File: config.mk
export PLATFORM = asap7
export DESIGN_NAME = fmul_share_arb
export DESIGN_NICKNAME = d
export VERILOG_FILES = /design/src/rtl/fmul_share_arb_pkg.sv /design/src/rtl/fmul_share_arb_rr_arbiter.sv /design/src/rtl/fmul_share_arb.sv
export SDC_FILE = /design/constraint.sdc
export NUM_CORES = 1
export LEC_CHECK = 0
export ABC_AREA = 1
export BUFFER_PORTS_ARGS = -buffer_cell BUFx2_ASAP7_75t_R
export CAP_MARGIN = 0
export CORE_ASPECT_RATIO = 0.75
export CORE_MARGIN = 2
export CORE_UTILIZATION = 42
export CORNER = WC
export DETAILED_ROUTE_END_ITERATION = 10
export GPL_TIMING_DRIVEN = 0
export PLACE_DENSITY = 0.89
export SYNTH_ARGS = -nofsm -noshare
export SYNTH_HDL_FRONTEND = slang
export SYNTH_SLANG_ARGS = --single-unit
File: constraint.sdc
# times in ps, capacitances in fF
create_clock -name clk -period 2150 [get_ports clk]
set_input_delay 645 -clock clk [delete_from_list [all_inputs] [get_ports clk]]
set_output_delay 645 -clock clk [all_outputs]
set_load 0.5 [all_outputs]
File: src/rtl/fmul_share_arb_pkg.sv
`default_nettype none
// ============================================================================
// Module  : fmul_share_arb_pkg
// Brief   : Shared types and defaults for the FP32 multiplier share arbiter.
// Revision: 1.0 - initial release
// ============================================================================
package fmul_share_arb_pkg;

  // IEEE-754 single precision word width
  localparam int FP32_W    = 32;

  // Default number of requesters and multiplier pipe depth
  localparam int DEF_N_REQ = 4;
  localparam int DEF_L_MUL = 3;

  // Exception flags returned with every result, MSB first: {ovf,unf,inv}
  typedef struct packed {
    logic ovf;
    logic unf;
    logic inv;
  } flags_t;

  // Width of a requester index; a single requester still needs one bit
  function automatic int idx_w(input int n);
    return (n > 1) ? $clog2(n) : 1;
  endfunction

endpackage
`default_nettype wire

File: src/rtl/fmul_share_arb_rr_arbiter.sv
`default_nettype none
// ============================================================================
// Module  : rr_arbiter
// Brief   : Combinational round-robin grant. The search starts at ptr and the
//           first asserted request wins; en=0 suppresses every grant.
// Revision: 1.0 - initial release
// ============================================================================
module rr_arbiter
  import fmul_share_arb_pkg::*;
#(
  parameter int N  = DEF_N_REQ,
  parameter int IW = idx_w(N)
) (
  input  logic [N-1:0]  req,
  input  logic [IW-1:0] ptr,
  input  logic          en,
  output logic [N-1:0]  grant,
  output logic [IW-1:0] idx
);

  // Rotating priority search starting at ptr, wrapping modulo N
  always_comb begin
    logic          found;
    int            j;
    logic [IW-1:0] j_idx;
    grant = '0;
    idx   = '0;
    found = 1'b0;
    j     = 0;
    j_idx = '0;
    if (en) begin
      for (int k = 0; k < N; k++) begin
        j = int'(ptr) + k;
        if (j >= N) begin
          j = j - N;
        end
        j_idx = IW'(j);
        if (!found && req[j_idx]) begin
          grant[j_idx] = 1'b1;
          idx          = j_idx;
          found        = 1'b1;
        end
      end
    end
  end

endmodule
`default_nettype wire

File: src/rtl/fmul_share_arb.sv
`default_nettype none
// ============================================================================
// Module  : fmul_share_arb
// Brief   : Shares one external pipelined FP32 multiplier among N_REQ
//           requesters. Grants are round-robin; a tag pipe matching the
//           multiplier latency routes each result back to its requester.
// Revision: 1.0 - initial release
// ============================================================================
module fmul_share_arb
  import fmul_share_arb_pkg::*;
#(
  parameter int N_REQ = DEF_N_REQ,
  parameter int L_MUL = DEF_L_MUL
) (
  input  logic                          clk,
  input  logic                          rst_n,
  input  logic                          i_en,
  input  logic [N_REQ-1:0]              req_valid,
  input  logic [N_REQ-1:0][FP32_W-1:0]  req_op_a,
  input  logic [N_REQ-1:0][FP32_W-1:0]  req_op_b,
  output logic [N_REQ-1:0]              req_ready,
  output logic                          mul_valid_in,
  output logic [FP32_W-1:0]             mul_op_a,
  output logic [FP32_W-1:0]             mul_op_b,
  input  logic                          mul_valid_out,
  input  logic [FP32_W-1:0]             mul_res,
  input  logic                          mul_ovf,
  input  logic                          mul_unf,
  input  logic                          mul_inv,
  output logic [N_REQ-1:0]              rsp_valid,
  output logic [FP32_W-1:0]             rsp_res,
  output flags_t                        rsp_flags,
  output logic [$clog2(L_MUL+1)-1:0]    o_in_flight,
  output logic                          o_idle,
  output logic                          o_err
);

  localparam int IW = idx_w(N_REQ);
  localparam int CW = $clog2(L_MUL + 1);
  localparam logic [IW-1:0] LAST_IDX = IW'(N_REQ - 1);

  logic [IW-1:0]   rr_ptr;
  logic            arb_en;
  logic [N_REQ-1:0] grant;
  logic [IW-1:0]   gnt_idx;
  logic            issue;

  // Tag pipe: one {valid, requester} entry per multiplier stage
  logic            tag_v   [L_MUL];
  logic [IW-1:0]   tag_idx [L_MUL];
  logic            last_v;
  logic [IW-1:0]   last_idx;

  logic [CW-1:0]   in_flight;
  logic            err;

  // Reset also gates the grant so nothing is offered while rst_n is low
  assign arb_en = i_en & rst_n;

  rr_arbiter #(
    .N  (N_REQ),
    .IW (IW)
  ) u_rr_arbiter (
    .req   (req_valid),
    .ptr   (rr_ptr),
    .en    (arb_en),
    .grant (grant),
    .idx   (gnt_idx)
  );

  assign req_ready    = grant;
  assign issue        = |(grant & req_valid);
  assign mul_valid_in = issue;

  // AND-OR operand mux: zero when nothing is granted
  always_comb begin
    mul_op_a = '0;
    mul_op_b = '0;
    for (int i = 0; i < N_REQ; i++) begin
      if (grant[i]) begin
        mul_op_a = mul_op_a | req_op_a[i];
        mul_op_b = mul_op_b | req_op_b[i];
      end
    end
  end

  // Round-robin pointer moves just past the requester that transferred
  always_ff @(posedge clk or negedge rst_n) begin
    if (!rst_n) begin
      rr_ptr <= '0;
    end else if (issue) begin
      rr_ptr <= (gnt_idx == LAST_IDX) ? '0 : gnt_idx + 1'b1;
    end
  end

  // Tag pipe advances every cycle, mirroring the multiplier stages
  always_ff @(posedge clk or negedge rst_n) begin
    if (!rst_n) begin
      for (int s = 0; s < L_MUL; s++) begin
        tag_v[s]   <= 1'b0;
        tag_idx[s] <= '0;
      end
    end else begin
      tag_v[0]   <= issue;
      tag_idx[0] <= gnt_idx;
      for (int s = 1; s < L_MUL; s++) begin
        tag_v[s]   <= tag_v[s-1];
        tag_idx[s] <= tag_idx[s-1];
      end
    end
  end

  assign last_v   = tag_v[L_MUL-1];
  assign last_idx = tag_idx[L_MUL-1];

  // Route the returning result to the requester named by the last tag
  always_comb begin
    rsp_valid = '0;
    rsp_res   = '0;
    rsp_flags = '0;
    if (last_v) begin
      rsp_valid[last_idx] = 1'b1;
      rsp_res             = mul_res;
      rsp_flags.ovf       = mul_ovf;
      rsp_flags.unf       = mul_unf;
      rsp_flags.inv       = mul_inv;
    end
  end

  // Outstanding-operation counter: simultaneous issue and return cancel
  always_ff @(posedge clk or negedge rst_n) begin
    if (!rst_n) begin
      in_flight <= '0;
    end else begin
      case ({issue, last_v})
        2'b10:   in_flight <= in_flight + CW'(1);
        2'b01:   in_flight <= in_flight - CW'(1);
        default: in_flight <= in_flight;
      endcase
    end
  end

  // Sticky flag: the multiplier strobe must track the tag pipe exactly
  always_ff @(posedge clk or negedge rst_n) begin
    if (!rst_n) begin
      err <= 1'b0;
    end else if (mul_valid_out != last_v) begin
      err <= 1'b1;
    end
  end

  assign o_in_flight = in_flight;
  assign o_idle      = (in_flight == '0);
  assign o_err       = err;

endmodule
`default_nettype wire

Yosys cells after proc, flatten, opt, wreduce, memory -nomap -nowiden --
Index checks and enable logic that the tools add are counted.
Word-level totals: logic and storage cells 120, output and inout port bits 112, input bits 299, bits in registers 14
Cells by class: multiplexer cells 58, reduce and logical (&&, ||, !) cells 14, bitwise operators 11, $add $sub $neg 10, equality and inequality tests 4, magnitude comparators 14
Operator list (number):
- 32-bit two-way mux | 9
- 32-bit bitwise OR | 6
- 4-bit two-way mux | 9
- 2-bit two-way mux | 14
- 2-bit by 3-bit < comparator with 1-bit output (second input constant) | 5
- 1-bit two-way mux | 15
- 4-bit bitwise OR | 3
- 1-bit demux with 2-bit select | 5
- 2-bit by 1-bit greater-or-equal comparator with 1-bit output (second input constant) | 5
- 2-bit by 1-bit subtractor with 2-bit output (second input constant) | 5
- 3-bit greater-or-equal comparator (second input constant) | 3
- 1-bit binary-select mux with 2-bit select | 4
- 1-bit logical AND | 8
- 2-bit by 2-bit adder with 3-bit output (second input constant) | 2
- 2-bit by 1-bit adder with 2-bit output (second input constant) | 2
- 4-bit bitwise AND | 1
- 2-bit equality test (second input constant) | 2
- 2-bit one-hot mux with 2 select lines | 1
- 4-bit OR reduction | 1
- 2-bit by 1-bit adder with 3-bit output (second input constant) | 1
- 2-bit by 3-bit greater-or-equal comparator with 1-bit output (second input constant) | 1
- 1-bit logical NOT | 3
- 3-bit two-way mux | 1
- 2-bit by 1-bit equality test with 1-bit output (second input constant) | 1
- other kinds (4) | 4

Longest topological paths before layout --
Gate-level depths: netlist of run 1.
depth in word-level cells 26, gate-level depth with buffers 16, mapped depth without buffers 14

Hierarchy --
From an unflattened synthesis of run 1, not the netlist that was laid out.
Unflattened totals: cell total of the unflattened synthesis 340, area, all modules 44.177 µm²
Modules (own cells, without submodules):
- fmul_share_arb | area each 36.363 µm², times used 1, seq. area each 5.307 µm², cells an instance 263
- rr_arbiter | area each 7.815 µm², times used 1, seq. area each 0.000 µm², cells an instance 77

Worst setup path before layout of run 1 --
No wires, ideal clock.
kind input-to-output, from input port req_valid[3], to output port mul_op_a[10], slack 450.8 ps, required time 1505.0 ps, path buffers 2, data arrival time 1054.2 ps, cell stages on the path 12, path through INVx1 NOR2x1 NOR2x1 NAND2x1 NAND3x1 NOR3x1 NOR2x1 AOI21x1 BUFx3 BUFx3 AOI22x1 NAND2x2
On the way: word-level cells in the longest chain between the ends 23, elaborated cells between the ends (all ways) 38, those cells by class 26 x mux; 6 x bitwise; 6 x reduce/logical
RTL lines:
- from (decl) | line fmul_share_arb.sv:18 | input logic [N_REQ-1:0] req_valid,
- 1-bit binary-select mux with 2-bit select | line fmul_share_arb_rr_arbiter.sv:38 | if (!found && req[j_idx]) begin
- 1-bit two-way mux (implied by the code) | line fmul_share_arb_rr_arbiter.sv:38
- 1-bit two-way mux | line fmul_share_arb_rr_arbiter.sv:38
- 1-bit two-way mux | line fmul_share_arb_rr_arbiter.sv:31 | if (en) begin
- 1-bit logical NOT | line fmul_share_arb_rr_arbiter.sv:38
- 1-bit logical AND | line fmul_share_arb_rr_arbiter.sv:38
- 1-bit two-way mux | line fmul_share_arb_rr_arbiter.sv:38
- 1-bit two-way mux | line fmul_share_arb_rr_arbiter.sv:31
- [... 7 more ...]
- 4-bit two-way mux (*) | line fmul_share_arb_rr_arbiter.sv:31
- 32-bit two-way mux | line fmul_share_arb.sv:80 | if (grant[i]) begin
- 32-bit bitwise OR | line fmul_share_arb.sv:81 | mul_op_a = mul_op_a | req_op_a[i];
- 32-bit two-way mux | line fmul_share_arb.sv:80
- 32-bit bitwise OR | line fmul_share_arb.sv:81
- 32-bit two-way mux | line fmul_share_arb.sv:80
- 32-bit bitwise OR | line fmul_share_arb.sv:81
- 32-bit two-way mux (*) | line fmul_share_arb.sv:80
- to (decl) | line fmul_share_arb.sv:23 | output logic [FP32_W-1:0] mul_op_a,
Every way passes the cells marked *; elsewhere a longest branch is shown, timed or not. The select of a mux whose other input is x is not followed.

Worst setup path in the final report of run 1 --
from input port req_valid[1], to output port mul_op_b[16]
On the way: word-level cells in the longest chain between the ends 23, elaborated cells between the ends (all ways) 38, those cells by class 26 x mux; 6 x bitwise; 6 x reduce/logical
RTL lines:
- 1-bit binary-select mux with 2-bit select | line fmul_share_arb_rr_arbiter.sv:38
- 1-bit two-way mux (implied by the code) | line fmul_share_arb_rr_arbiter.sv:38
- 1-bit two-way mux | line fmul_share_arb_rr_arbiter.sv:38
- 1-bit two-way mux | line fmul_share_arb_rr_arbiter.sv:31
- 1-bit logical NOT | line fmul_share_arb_rr_arbiter.sv:38
- 1-bit logical AND | line fmul_share_arb_rr_arbiter.sv:38
- 1-bit two-way mux | line fmul_share_arb_rr_arbiter.sv:38
- 1-bit two-way mux | line fmul_share_arb_rr_arbiter.sv:31
- [... 7 more ...]
- 4-bit two-way mux (*) | line fmul_share_arb_rr_arbiter.sv:31
- 32-bit two-way mux | line fmul_share_arb.sv:80
- 32-bit bitwise OR | line fmul_share_arb.sv:82 | mul_op_b = mul_op_b | req_op_b[i];
- 32-bit two-way mux | line fmul_share_arb.sv:80
- 32-bit bitwise OR | line fmul_share_arb.sv:82
- 32-bit two-way mux | line fmul_share_arb.sv:80
- 32-bit bitwise OR | line fmul_share_arb.sv:82
- 32-bit two-way mux (*) | line fmul_share_arb.sv:80
- to (decl) | line fmul_share_arb.sv:24 | output logic [FP32_W-1:0] mul_op_b,
Marks and branches as above.

==> run_results.csv, run 1 <==
group,metric,value,unit
logic_synthesis,synth_commonest_cells,"AOI22x1, NAND2x2, AND2x2",
floorplanning,rows,35,
clocking,postCtsSetupBuffers,0,
timing,clock_skew,2.969,ps
clocking,clk_pin_slew,26,ps
finish,nets,1132,
clocking,cts_hold_buf,0,
detailed_routing,routed_wirelength,2532,um
logic_synthesis,syn-cell-area,52.72,um^2
detailed_routing,final_antenna_net_count,0,
logic_synthesis,async_flop_share,1.000,
global_route,grt_usage,0.1253,
timing,rsz0062_at_grt,"false",
timing,post-route-min-period,1810,ps
critical_path,path_class,"in2out",
finish,synthToLayoutAreaGrowth,62.56,%
detailed_routing,top_layer,"M6",
detailed_routing,wl_m2,678,um
floorplanning,fp.dieH,13.70,um
clocking,cts_tree,"done",
timing,finalSetupViolCount,0,
placement,post-place-ws,338.8,ps
logic_synthesis,syn_inst,405,
timing,hold_ws,66.16,ps
floorplanning,ioPinCount,411,
detailed_routing,avgRoutedWirePerCell,2.807,um
power_and_ir_drop,peakVddDrop,0.0005970,V
power_and_ir_drop,p_per_area,1940,nW/um^2
timing,period_share,0.8419,
placement,numPortBuffers,410,
critical_path,cp-startpoint,"req_valid[1]",
critical_path,reg2reg_from,"rr_ptr[0]$_DFFE_PN0P_",
timing,relSlewSlack,0.6626,
clocking,h-tree-depth,1,
floorplanning,core_area,121.5,um^2
timing,tightest_slew,108.0,ps
timing,fin_tns_setup,0,ps
detailed_routing,vias,6161,
placement,dp_cells,898,
power_and_ir_drop,leakage,1186,nW
detailed_routing,m4_length,507,um
logic_synthesis,synth.avg_cell_area,0.1302,um^2
logic_synthesis,synthFlopType,"DFFASRHQNx1",
critical_path,start_kind,"input pin",
detailed_routing,vias_per_cell,6.830,
status,status,"complete, no violations",
finish,post-route-util,0.7056,
logic_synthesis,yosys-top-cells-area,"AOI22x1, NAND2x2, DFFASRHQNx1",
timing,final-hold-violation-count,0,
critical_path,cp_max_fo,10,
global_route,grt_pass1_vias,6260,
logic_synthesis,synth_most_common_cell,"AOI22x1",
logic_synthesis,netlist.top_cell.by_area,"AOI22x1",
logic_synthesis,yosysSeqAreaShare,0.1007,
global_route,grt_max_degree,16,
global_route,grt_pass1_wl,3659,um
worst_hold_path,hold_path_class,"reg2reg",
clocking,insertion_delay,71,ps
timing,worst_slack,339.9,ps
finish,num_antenna_cells,0,
floorplanning,die_width,16.94,um
detailed_routing,drt_iter0_markers,62,
logic_synthesis,yosys_warnings,1,
critical_path,endpoint_kind,"output port",
worst_hold_path,min_from,"tag_idx[2]$_DFF_PN0_",
floorplanning,dieArea,232.1,um^2
detailed_routing,dr.pass1.iters,4,
run,cap_violations,0,
critical_path,worstPathArrival,1165,ps
finish,drive_gt1_frac,0.6550,
detailed_routing,wl_m3,988,um
timing,fmax,552.5,MHz
finish,final_cells,902,
logic_synthesis,synth.distinct_cells,26,
placement,gp_congestion,0.6697,
logic_synthesis,synth.top_cell.area_share,0.3540,
logic_synthesis,synth-seq-cells,14,
placement,place_hpwl,2323,um
global_route,grt-ovfl-total,0,
clocking,cts_root_buf,"BUFx4",
floorplanning,initial_core_util,0.4341,
clocking,clk_path_buf_depth,2,
clocking,cts_resized,0,
detailed_routing,drc_errors,0,
finish,fill_cells,596,
clocking,cts_inserted_buffers,3,
critical_path,required,1505,ps
timing,maxSlewViolCount,0,
clocking,cts.sinks,14,
## sequential cells by signal, indices dropped and copies added, names as in the netlist
register / cells
rr_ptr: 2
o_err: 1
o_in_flight: 2
tag_idx: 4
last_v: 1
tag_v: 2
last_idx: 2
## worst max-delay path, stage by stage
cell	delay, ps
BUFx2	27
INVx1	17
NOR2x1	25
NOR2x1	26
NAND2x1	58
NAND3x1	47
NOR3x1	39
NOR2x1	25
AOI21x1	31
BUFx3	59
BUFx3	66
AOI22x1	37
NAND2x2	21
BUFx2	32
## path summary, 6_finish.rpt
check / endpoint / slack (ps) / cells past startpoint
min reg2reg: last_idx[0]$_DFF_PN0_ / 66 / 1
max: mul_op_b[16] / 340 / 14
min in group asynchronous: tag_idx[2]$_DFF_PN0_ / 579 / 1
max in group asynchronous: tag_idx[5]$_DFF_PN0_ / 1544 / 1
max reg2reg: o_in_flight[0]$_DFFE_PN0P_ / 1544 / 14
min: last_idx[0]$_DFF_PN0_ / 66 / 1
## metal layers
| layer | up-vias | track usage |
|---|---|---|
| M4 | 269 | 0.1121 |
| M5 | 6 | 0.09760 |
| M6 | 0 | 0.002117 |
| M1 | 2291 | - |
| M7 | - | 0 |
| M2 | 2973 | 0.2023 |
| M3 | 622 | 0.2159 |
## cell type report
| cell class | instances | area (um^2) | share of cell area |
|---|---|---|---|
| Multi-Input combinational cell | 322 | 40.40 | 0.4714 |
| Timing Repair Buffer | 410 | 29.89 | 0.3488 |
| Buffer | 36 | 5.511 | 0.06431 |
| Sequential cell | 14 | 5.307 | 0.06193 |
| Tap cell | 70 | 2.041 | 0.02382 |
| Inverter | 32 | 1.458 | 0.01701 |
| Tie cell | 14 | 0.6124 | 0.007145 |
| Clock buffer | 4 | 0.4811 | 0.005614 |
## power breakdown
part           internal (W)    total, W  switching, W
Combinational     0.0000708    0.000151     0.0000789
Sequential       0.00000901   0.0000104    0.00000134
Clock            0.00000318  0.00000509    0.00000190
## per-stage QoR
step | cell area, um^2 | power [W]
floorplan | 53.29 | 0.0001162
global placement | 85.22 | 0.0001593
detailed placement | 85.22 | 0.0001619
CTS | 85.70 | 0.0001672
global route | 85.70 | 0.0001743
finish | 85.70 | 0.0001663
## cells in the final DEF (no fill, tap or decap), types with 7 or more instances in the layout
master	n
INVx1	28
NOR2x1	19
AOI22x1	128
AND2x2	40
NAND2x1	37
BUFx12f	12
DFFASRHQNx1	14
OAI21x1	15
NAND3x1	7
NAND2x2	44
TIEHIx1	14
AOI21x1	10
BUFx2	420
## kinds of logic (layout without fill, tap and decap cells)
kind of cell	after synthesis	after routing	share of synthesized area
AOI/OAI and AO/OA	156	156	0.4154
xor gates and xnor gates	3	3	0.009126
buffers and inverters	68	482	0.1322
DFF	14	14	0.1007
other	1	14	0.0008296
and+or+nand+nor	163	163	0.3418
Note: power is estimated with default switching activity, not from simulation.
==> inputs of run 2 (changes only) <==
--- a/config.mk
+++ b/config.mk
@@ -5,16 +5,16 @@
 export SDC_FILE = /design/constraint.sdc
 export NUM_CORES = 1
 export LEC_CHECK = 0
-export ABC_AREA = 1
+export ABC_AREA = 0
 export BUFFER_PORTS_ARGS = -buffer_cell BUFx2_ASAP7_75t_R
 export CAP_MARGIN = 0
 export CORE_ASPECT_RATIO = 0.75
 export CORE_MARGIN = 2
-export CORE_UTILIZATION = 42
+export CORE_UTILIZATION = 31
 export CORNER = WC
 export DETAILED_ROUTE_END_ITERATION = 10
 export GPL_TIMING_DRIVEN = 0
-export PLACE_DENSITY = 0.89
+export PLACE_DENSITY = 0.79
 export SYNTH_ARGS = -nofsm -noshare
 export SYNTH_HDL_FRONTEND = slang
 export SYNTH_SLANG_ARGS = --single-unit
==> constraint.sdc (replaced) <==
# times in ps, capacitances in fF
create_clock -name clk -period 1650 [get_ports clk]
set_input_delay 495 -clock clk [delete_from_list [all_inputs] [get_ports clk]]
set_output_delay 495 -clock clk [all_outputs]
set_load 0.5 [all_outputs]
==> run 2 against run 1 <==
First-iteration DRC count rose by 110%. Wire length grew 3.5%. Register-to-register slack got worse by 340 ps. Hold slack gained 1.5 ps. Sequential power is essentially flat. Sequential cell count did not move. Core utilization down 11 points. Count of clock-buffer cells in the layout stayed put. Die area grew 1.2%. Non-clock buffer count grew 4. Synthesized cell count decreased by 17%. Setup slack worse by 87 ps. Critical endpoint is now mul_op_a[27].
==> run_results.csv, run 2 <==
group,metric,value,unit
logic_synthesis,synth.top_cell.area_share,0.2833,
floorplanning,dieArea,234.8,um^2
critical_path,crit_family,"compound AO/OA/AOI/OAI gates",
power_and_ir_drop,p_comb_frac,0.828,
detailed_routing,m4_length,648,um
floorplanning,fp.dieH,13.78,um
critical_path,cp_slowest_cell,"AO222x2",
power_and_ir_drop,p_clk_frac,0.067,
clocking,cts.sinks,14,
critical_path,start_kind,"input pin",
timing,period_share,0.8470,
power_and_ir_drop,power.internal,0.00006219,W
finish,fill_cells,655,
clocking,h-tree-depth,1,
clocking,cts_resized,0,
timing,finalSetupViolCount,0,
logic_synthesis,async_flop_share,1.000,
power_and_ir_drop,power,0.0001006,W
clocking,clk_path_buf_depth,2,
finish,drive_gt1_frac,0.8288,
power_and_ir_drop,p_seq_frac,0.106,
detailed_routing,wl_m2,704,um
clocking,cts_root_buf,"BUFx4",
critical_path,endpoint_kind,"output port",
clocking,postCtsSetupBuffers,0,
timing,maxSlewViolCount,0,
power_and_ir_drop,p_switching,0.00003735,W
finish,num_antenna_cells,0,
timing,rsz0062_at_grt,"false",
floorplanning,ioPinCount,411,
power_and_ir_drop,p_per_area,1387,nW/um^2
floorplanning,rows,35,
global_route,grt-busiest-layer,"M3",
logic_synthesis,syn-cell-area,39.53,um^2
power_and_ir_drop,peakVddDrop,0.0004223,V
detailed_routing,routed_wirelength,2621,um
timing,post-route-min-period,1397,ps
power_and_ir_drop,leakage,1049,nW
logic_synthesis,synth_most_common_cell,"AND2x2",
placement,numPortBuffers,410,
placement,gp_congestion,0.6295,
global_route,grt_usage,0.1256,
clocking,cts_tree,"done",
clocking,cts_hold_buf,0,
critical_path,path_class,"in2out",
critical_path,worstPathArrival,902,ps
global_route,use_m2,0.2046,
logic_synthesis,synth-seq-cells,14,
placement,place_hpwl,2397,um
timing,fmax,715.6,MHz
logic_synthesis,synthFlopType,"DFFASRHQNx1",
timing,fin_tns_setup,0,ps
finish,final_cell_mix,"BUFx2, AND2x2, AO21x1",
finish,largest_reg_flops,4,
global_route,grt_pass1_vias,5614,
clocking,cts_inserted_buffers,3,
logic_synthesis,netlist.top_cell.by_area,"AO222x2",
detailed_routing,drt_iter0_markers,128,
detailed_routing,final_antenna_net_count,0,
logic_synthesis,yosys-top-cells-area,"AO222x2, AND2x2, AO21x1",
status,status,"complete, no violations",
detailed_routing,vias,5812,
global_route,grt-ovfl-total,0,
run,cap_violations,0,
detailed_routing,wl_m3,971,um
critical_path,path_cells,"BUFx2 -> INVx1 -> OA211x2 -> OA21x2 -> BUFx3 -> BUFx2 -> AND2x2 -> AO21x1 -> AO222x2 -> BUFx2",
detailed_routing,avgRoutedWirePerCell,3.139,um
logic_synthesis,synth.distinct_cells,28,
floorplanning,die_width,17.04,um
finish,top_register,"tag_idx",
logic_synthesis,synth.avg_cell_area,0.1169,um^2
clocking,insertion_delay,71,ps
global_route,grt_max_degree,17,
critical_path,max_stage_delay,63,ps
timing,tightest_slew,105.9,ps
logic_synthesis,yosys_warnings,1,
critical_path,path_buf_inv,5,
critical_path,cp_max_fo,10,
detailed_routing,dr.pass1.iters,4,
critical_path,path_common_cell,"BUFx2",
floorplanning,initial_core_util,0.3227,
power_and_ir_drop,p_sw_frac,0.3713,
global_route,use_m3,0.2153,
timing,relSlewSlack,0.6689,
logic_synthesis,syn_inst,338,
logic_synthesis,yosysSeqAreaShare,0.1343,
timing,clock_skew,3.330,ps
finish,synthToLayoutAreaGrowth,83.44,%
detailed_routing,vias_per_cell,6.960,
global_route,m4_usage,0.1329,
floorplanning,core_area,122.5,um^2
logic_synthesis,synth_commonest_cells,"AND2x2, AO21x1, AO222x2",
finish,nets,1065,
finish,layout_commonest_cell,"BUFx2",
clocking,clk_pin_slew,26,ps
detailed_routing,drc_errors,0,
global_route,grt_pass1_wl,3600,um
timing,final-hold-violation-count,0,
critical_path,required,1155,ps
worst_hold_path,hold_path_class,"reg2reg",
[run 2: power groups by stage]
stage | registers (W) | clock network, W | logic [W]
floorplan | 0.0000106 | 0 | 0.0000549
global placement | 0.0000107 | 0 | 0.0000824
detailed placement | 0.0000108 | 0 | 0.0000835
CTS | 0.0000107 | 0.00000670 | 0.0000837
global route | 0.0000108 | 0.00000703 | 0.0000875
finish | 0.0000106 | 0.00000670 | 0.0000832
[run 2: through the flow]
stage          setup WS [ps]  instances  utilization  hold WS (ps)  cell area (um^2)
3_5_place_dp           252.0        831       0.5881         68.78             72.03
6_report               252.5        835       0.5920         67.61             72.51
2_1_floorplan          350.6        351            -         67.23             40.10
3_3_place_gp           257.2        831       0.5881         67.67             72.03
4_1_cts                251.1        835       0.5920         67.32             72.51
5_1_grt                235.4        835       0.5920         70.07             72.51
[run 2: final timing paths]
kind / startpoint / end / slack (ps) / cells after the start
worst max register to register: rr_ptr[1]$_DFFE_PN0P_ / rr_ptr[1]$_DFFE_PN0P_ / 1199 / 7
worst max-delay path: req_valid[1] / mul_op_a[27] / 253 / 10
worst min-delay path: tag_idx[2]$_DFF_PN0_ / last_idx[0]$_DFF_PN0_ / 68 / 1
worst min register to register: tag_idx[2]$_DFF_PN0_ / last_idx[0]$_DFF_PN0_ / 68 / 1
min in group asynchronous: rst_n / tag_v[2]$_DFF_PN0_ / 429 / 1
max in group asynchronous: rst_n / tag_idx[3]$_DFF_PN0_ / 1190 / 1
[run 2: cell families after synthesis]
| logic type | synth area share |
|---|---|
| buffers and inverters | 0.1088 |
| other | 0.001107 |
| AOI/OAI and AO/OA | 0.4718 |
| and+or+nand+nor | 0.2678 |
| DFF | 0.1343 |
| xor gates and xnor gates | 0.01623 |
[run 2: per-layer routing]
layer,share of wire,vias up
M7,0,-
M6,0,0
M5,0.11,2
M4,0.25,239
M3,0.37,687
M2,0.27,2738
M1,-,2146
[run 2: final cells by class]
class,count,area [um^2],area share
Clock buffer,4,0.4811,0.006636
Multi-Input combinational cell,265,29.87,0.4120
Sequential cell,14,5.307,0.07320
Buffer,40,3.514,0.04846
Inverter,18,0.7873,0.01086
Tie cell,14,0.6124,0.008446
Timing Repair Buffer,410,29.89,0.4122
Tap cell,70,2.041,0.02815
==> inputs of run 3 (changes only) <==
--- a/config.mk
+++ b/config.mk
@@ -10,11 +10,11 @@
 export CAP_MARGIN = 0
 export CORE_ASPECT_RATIO = 0.75
 export CORE_MARGIN = 2
-export CORE_UTILIZATION = 31
+export CORE_UTILIZATION = 35
 export CORNER = WC
 export DETAILED_ROUTE_END_ITERATION = 10
 export GPL_TIMING_DRIVEN = 0
-export PLACE_DENSITY = 0.79
+export PLACE_DENSITY = 0.85
 export SYNTH_ARGS = -nofsm -noshare
 export SYNTH_HDL_FRONTEND = slang
 export SYNTH_SLANG_ARGS = --single-unit
==> constraint.sdc (replaced) <==
# times in ps, capacitances in fF
create_clock -name clk -period 1330 [get_ports clk]
set_input_delay 399 -clock clk [delete_from_list [all_inputs] [get_ports clk]]
set_output_delay 399 -clock clk [all_outputs]
set_load 0.5 [all_outputs]
==> run 3 against run 2 <==
Global-route usage increased by 0.56 points. Count of clock-buffer cells in the layout decreased by 1. Non-clock buffer count unchanged. Sequential cell count unchanged. Clock skew decreased by 0.88 ps.
==> run_results.csv, run 3 (synthesis results as in run 2) <==
group,metric,value,unit
clocking,clk_path_buf_depth,2,
timing,fmax,827.4,MHz
floorplanning,initial_core_util,0.3635,
power_and_ir_drop,p_per_area,1687,nW/um^2
clocking,cts_resized,0,
critical_path,endpoint_kind,"output port",
timing,clock_skew,2.446,ps
clocking,cts_inserted_buffers,3,
floorplanning,fp.dieH,13.20,um
power_and_ir_drop,p_comb_frac,0.843,
critical_path,cp_max_fo,10,
critical_path,cp_slowest_cell,"AO222x2",
finish,num_antenna_cells,0,
global_route,grt_pass1_vias,5564,
clocking,cts_tree,"done",
timing,tightest_slew,105.6,ps
timing,hold_ws,67.52,ps
clocking,h-tree-depth,1,
finish,final_cell_mix,"BUFx2, AND2x2, AO21x1",
detailed_routing,wl_m3,941,um
placement,numPortBuffers,410,
floorplanning,core_area,108.7,um^2
timing,maxSlewViolCount,0,
worst_hold_path,hold_path_class,"reg2reg",
power_and_ir_drop,p_switching,0.00004557,W
finish,top_register,"tag_idx",
finish,post-route-util,0.6641,
timing,period_share,0.9087,
finish,fill_cells,595,
global_route,grt-ovfl-total,0,
timing,fin_tns_setup,0,ps
clocking,postCtsSetupBuffers,0,
power_and_ir_drop,peakVddDrop,0.0005087,V
clocking,clk_pin_slew,25,ps
clocking,cts_hold_buf,0,
detailed_routing,vias,5823,
critical_path,worstPathArrival,810,ps
critical_path,start_kind,"input pin",
clocking,cts.sinks,14,
global_route,grt_pass1_wl,3497,um
detailed_routing,drc_errors,0,
status,status,"complete, no violations",
placement,gp_congestion,0.6485,
timing,relSlewSlack,0.6699,
floorplanning,dieArea,214.8,um^2
critical_path,path_common_cell,"BUFx2",
critical_path,path_cells,"BUFx2 -> INVx1 -> OA211x2 -> OA21x2 -> BUFx3 -> BUFx2 -> AND2x2 -> AO21x1 -> AO222x2 -> BUFx2",
detailed_routing,final_antenna_net_count,0,
floorplanning,die_width,16.27,um
critical_path,crit_family,"compound AO/OA/AOI/OAI gates",
run,cap_violations,0,
detailed_routing,vias_per_cell,7.016,
detailed_routing,dr.pass1.iters,4,
power_and_ir_drop,leakage,1045,nW
critical_path,reg2reg_slack,880,ps
finish,largest_reg_flops,4,
finish,layout_commonest_cell,"BUFx2",
timing,post-route-min-period,1209,ps
detailed_routing,m4_length,612,um
critical_path,path_buf_inv,5,
clocking,cts_root_buf,"BUFx4",
clocking,insertion_delay,69,ps
global_route,grt_usage,0.1312,
floorplanning,rows,33,
placement,place_hpwl,2290,um
global_route,grt_max_degree,17,
timing,finalSetupViolCount,0,
power_and_ir_drop,p_seq_frac,0.108,
critical_path,max_stage_delay,63,ps
floorplanning,ioPinCount,411,
detailed_routing,routed_wirelength,2509,um
detailed_routing,drt_iter0_markers,160,
power_and_ir_drop,power.internal,0.00007518,W
finish,nets,1065,
critical_path,path_class,"in2out",
power_and_ir_drop,p_sw_frac,0.3741,
timing,final-hold-violation-count,0,
detailed_routing,avgRoutedWirePerCell,3.023,um
timing,rsz0062_at_grt,"false",
critical_path,required,931,ps
detailed_routing,wl_m2,662,um
power_and_ir_drop,p_clk_frac,0.049,
finish,drive_gt1_frac,0.8285,
detailed_routing,top_layer,"M5",
finish,synthToLayoutAreaGrowth,82.70,%
finish,multi_input_area,29.87,um^2
finish,seqCellArea,5.307,um^2
==> run 3: changes by cell type in the layout (fill, tap and decap cells not counted) <==
cell / change
BUFx8: -1
==> run 3: through the flow <==
step	cells	worst slack [ps]	power (W)	instance area, um^2
floorplan	351	222.6	0.00008105	40.10
global placement	827	129.8	0.0001148	71.91
detailed placement	827	124.1	0.0001163	71.91
CTS	830	123.9	0.0001224	72.21
global route	830	110.3	0.0001273	72.21
finish	830	121.4	0.0001218	72.21
==> run 3: power groups by stage <==
| stage | combinational [W] | clock (W) | sequential (W) |
|---|---|---|---|
| floorplan | 0.0000679 | 0 | 0.0000131 |
| global placement | 0.000101 | 0 | 0.0000133 |
| detailed placement | 0.000103 | 0 | 0.0000134 |
| CTS | 0.000103 | 0.00000604 | 0.0000132 |
| global route | 0.000107 | 0.00000638 | 0.0000134 |
| finish | 0.000103 | 0.00000594 | 0.0000132 |
==> run 3: final timing paths <==
check                                      start                         end  cells past startpoint
max                                 req_valid[1]                mul_op_a[24]                     10
min                           tag_v[1]$_DFF_PN0_            last_v$_DFF_PN0_                      1
max reg2reg                rr_ptr[1]$_DFFE_PN0P_       rr_ptr[1]$_DFFE_PN0P_                      7
min reg2reg                   tag_v[1]$_DFF_PN0_            last_v$_DFF_PN0_                      1
max in group asynchronous                  rst_n  o_in_flight[1]$_DFFE_PN0P_                      1
min in group asynchronous                  rst_n        tag_idx[2]$_DFF_PN0_                      1
==> run 3: final cells by class <==
class,instances,area share
plain buffers,40,0.04866
well taps,66,0.02665
inverters,18,0.01090
multi-input cells,265,0.4137
flip-flops and latches,14,0.07349
clock buffers,3,0.004240
tie cells,14,0.008480
repair buffers,410,0.4139
==> run 3: per-layer routing <==
layer | track usage | up-vias
M1 | - | 2145
M2 | 0.2157 | 2700
M3 | 0.2221 | 732
M4 | 0.1344 | 246
M5 | 0.08636 | 0
M6 | 0 | 0
M7 | 0 | -
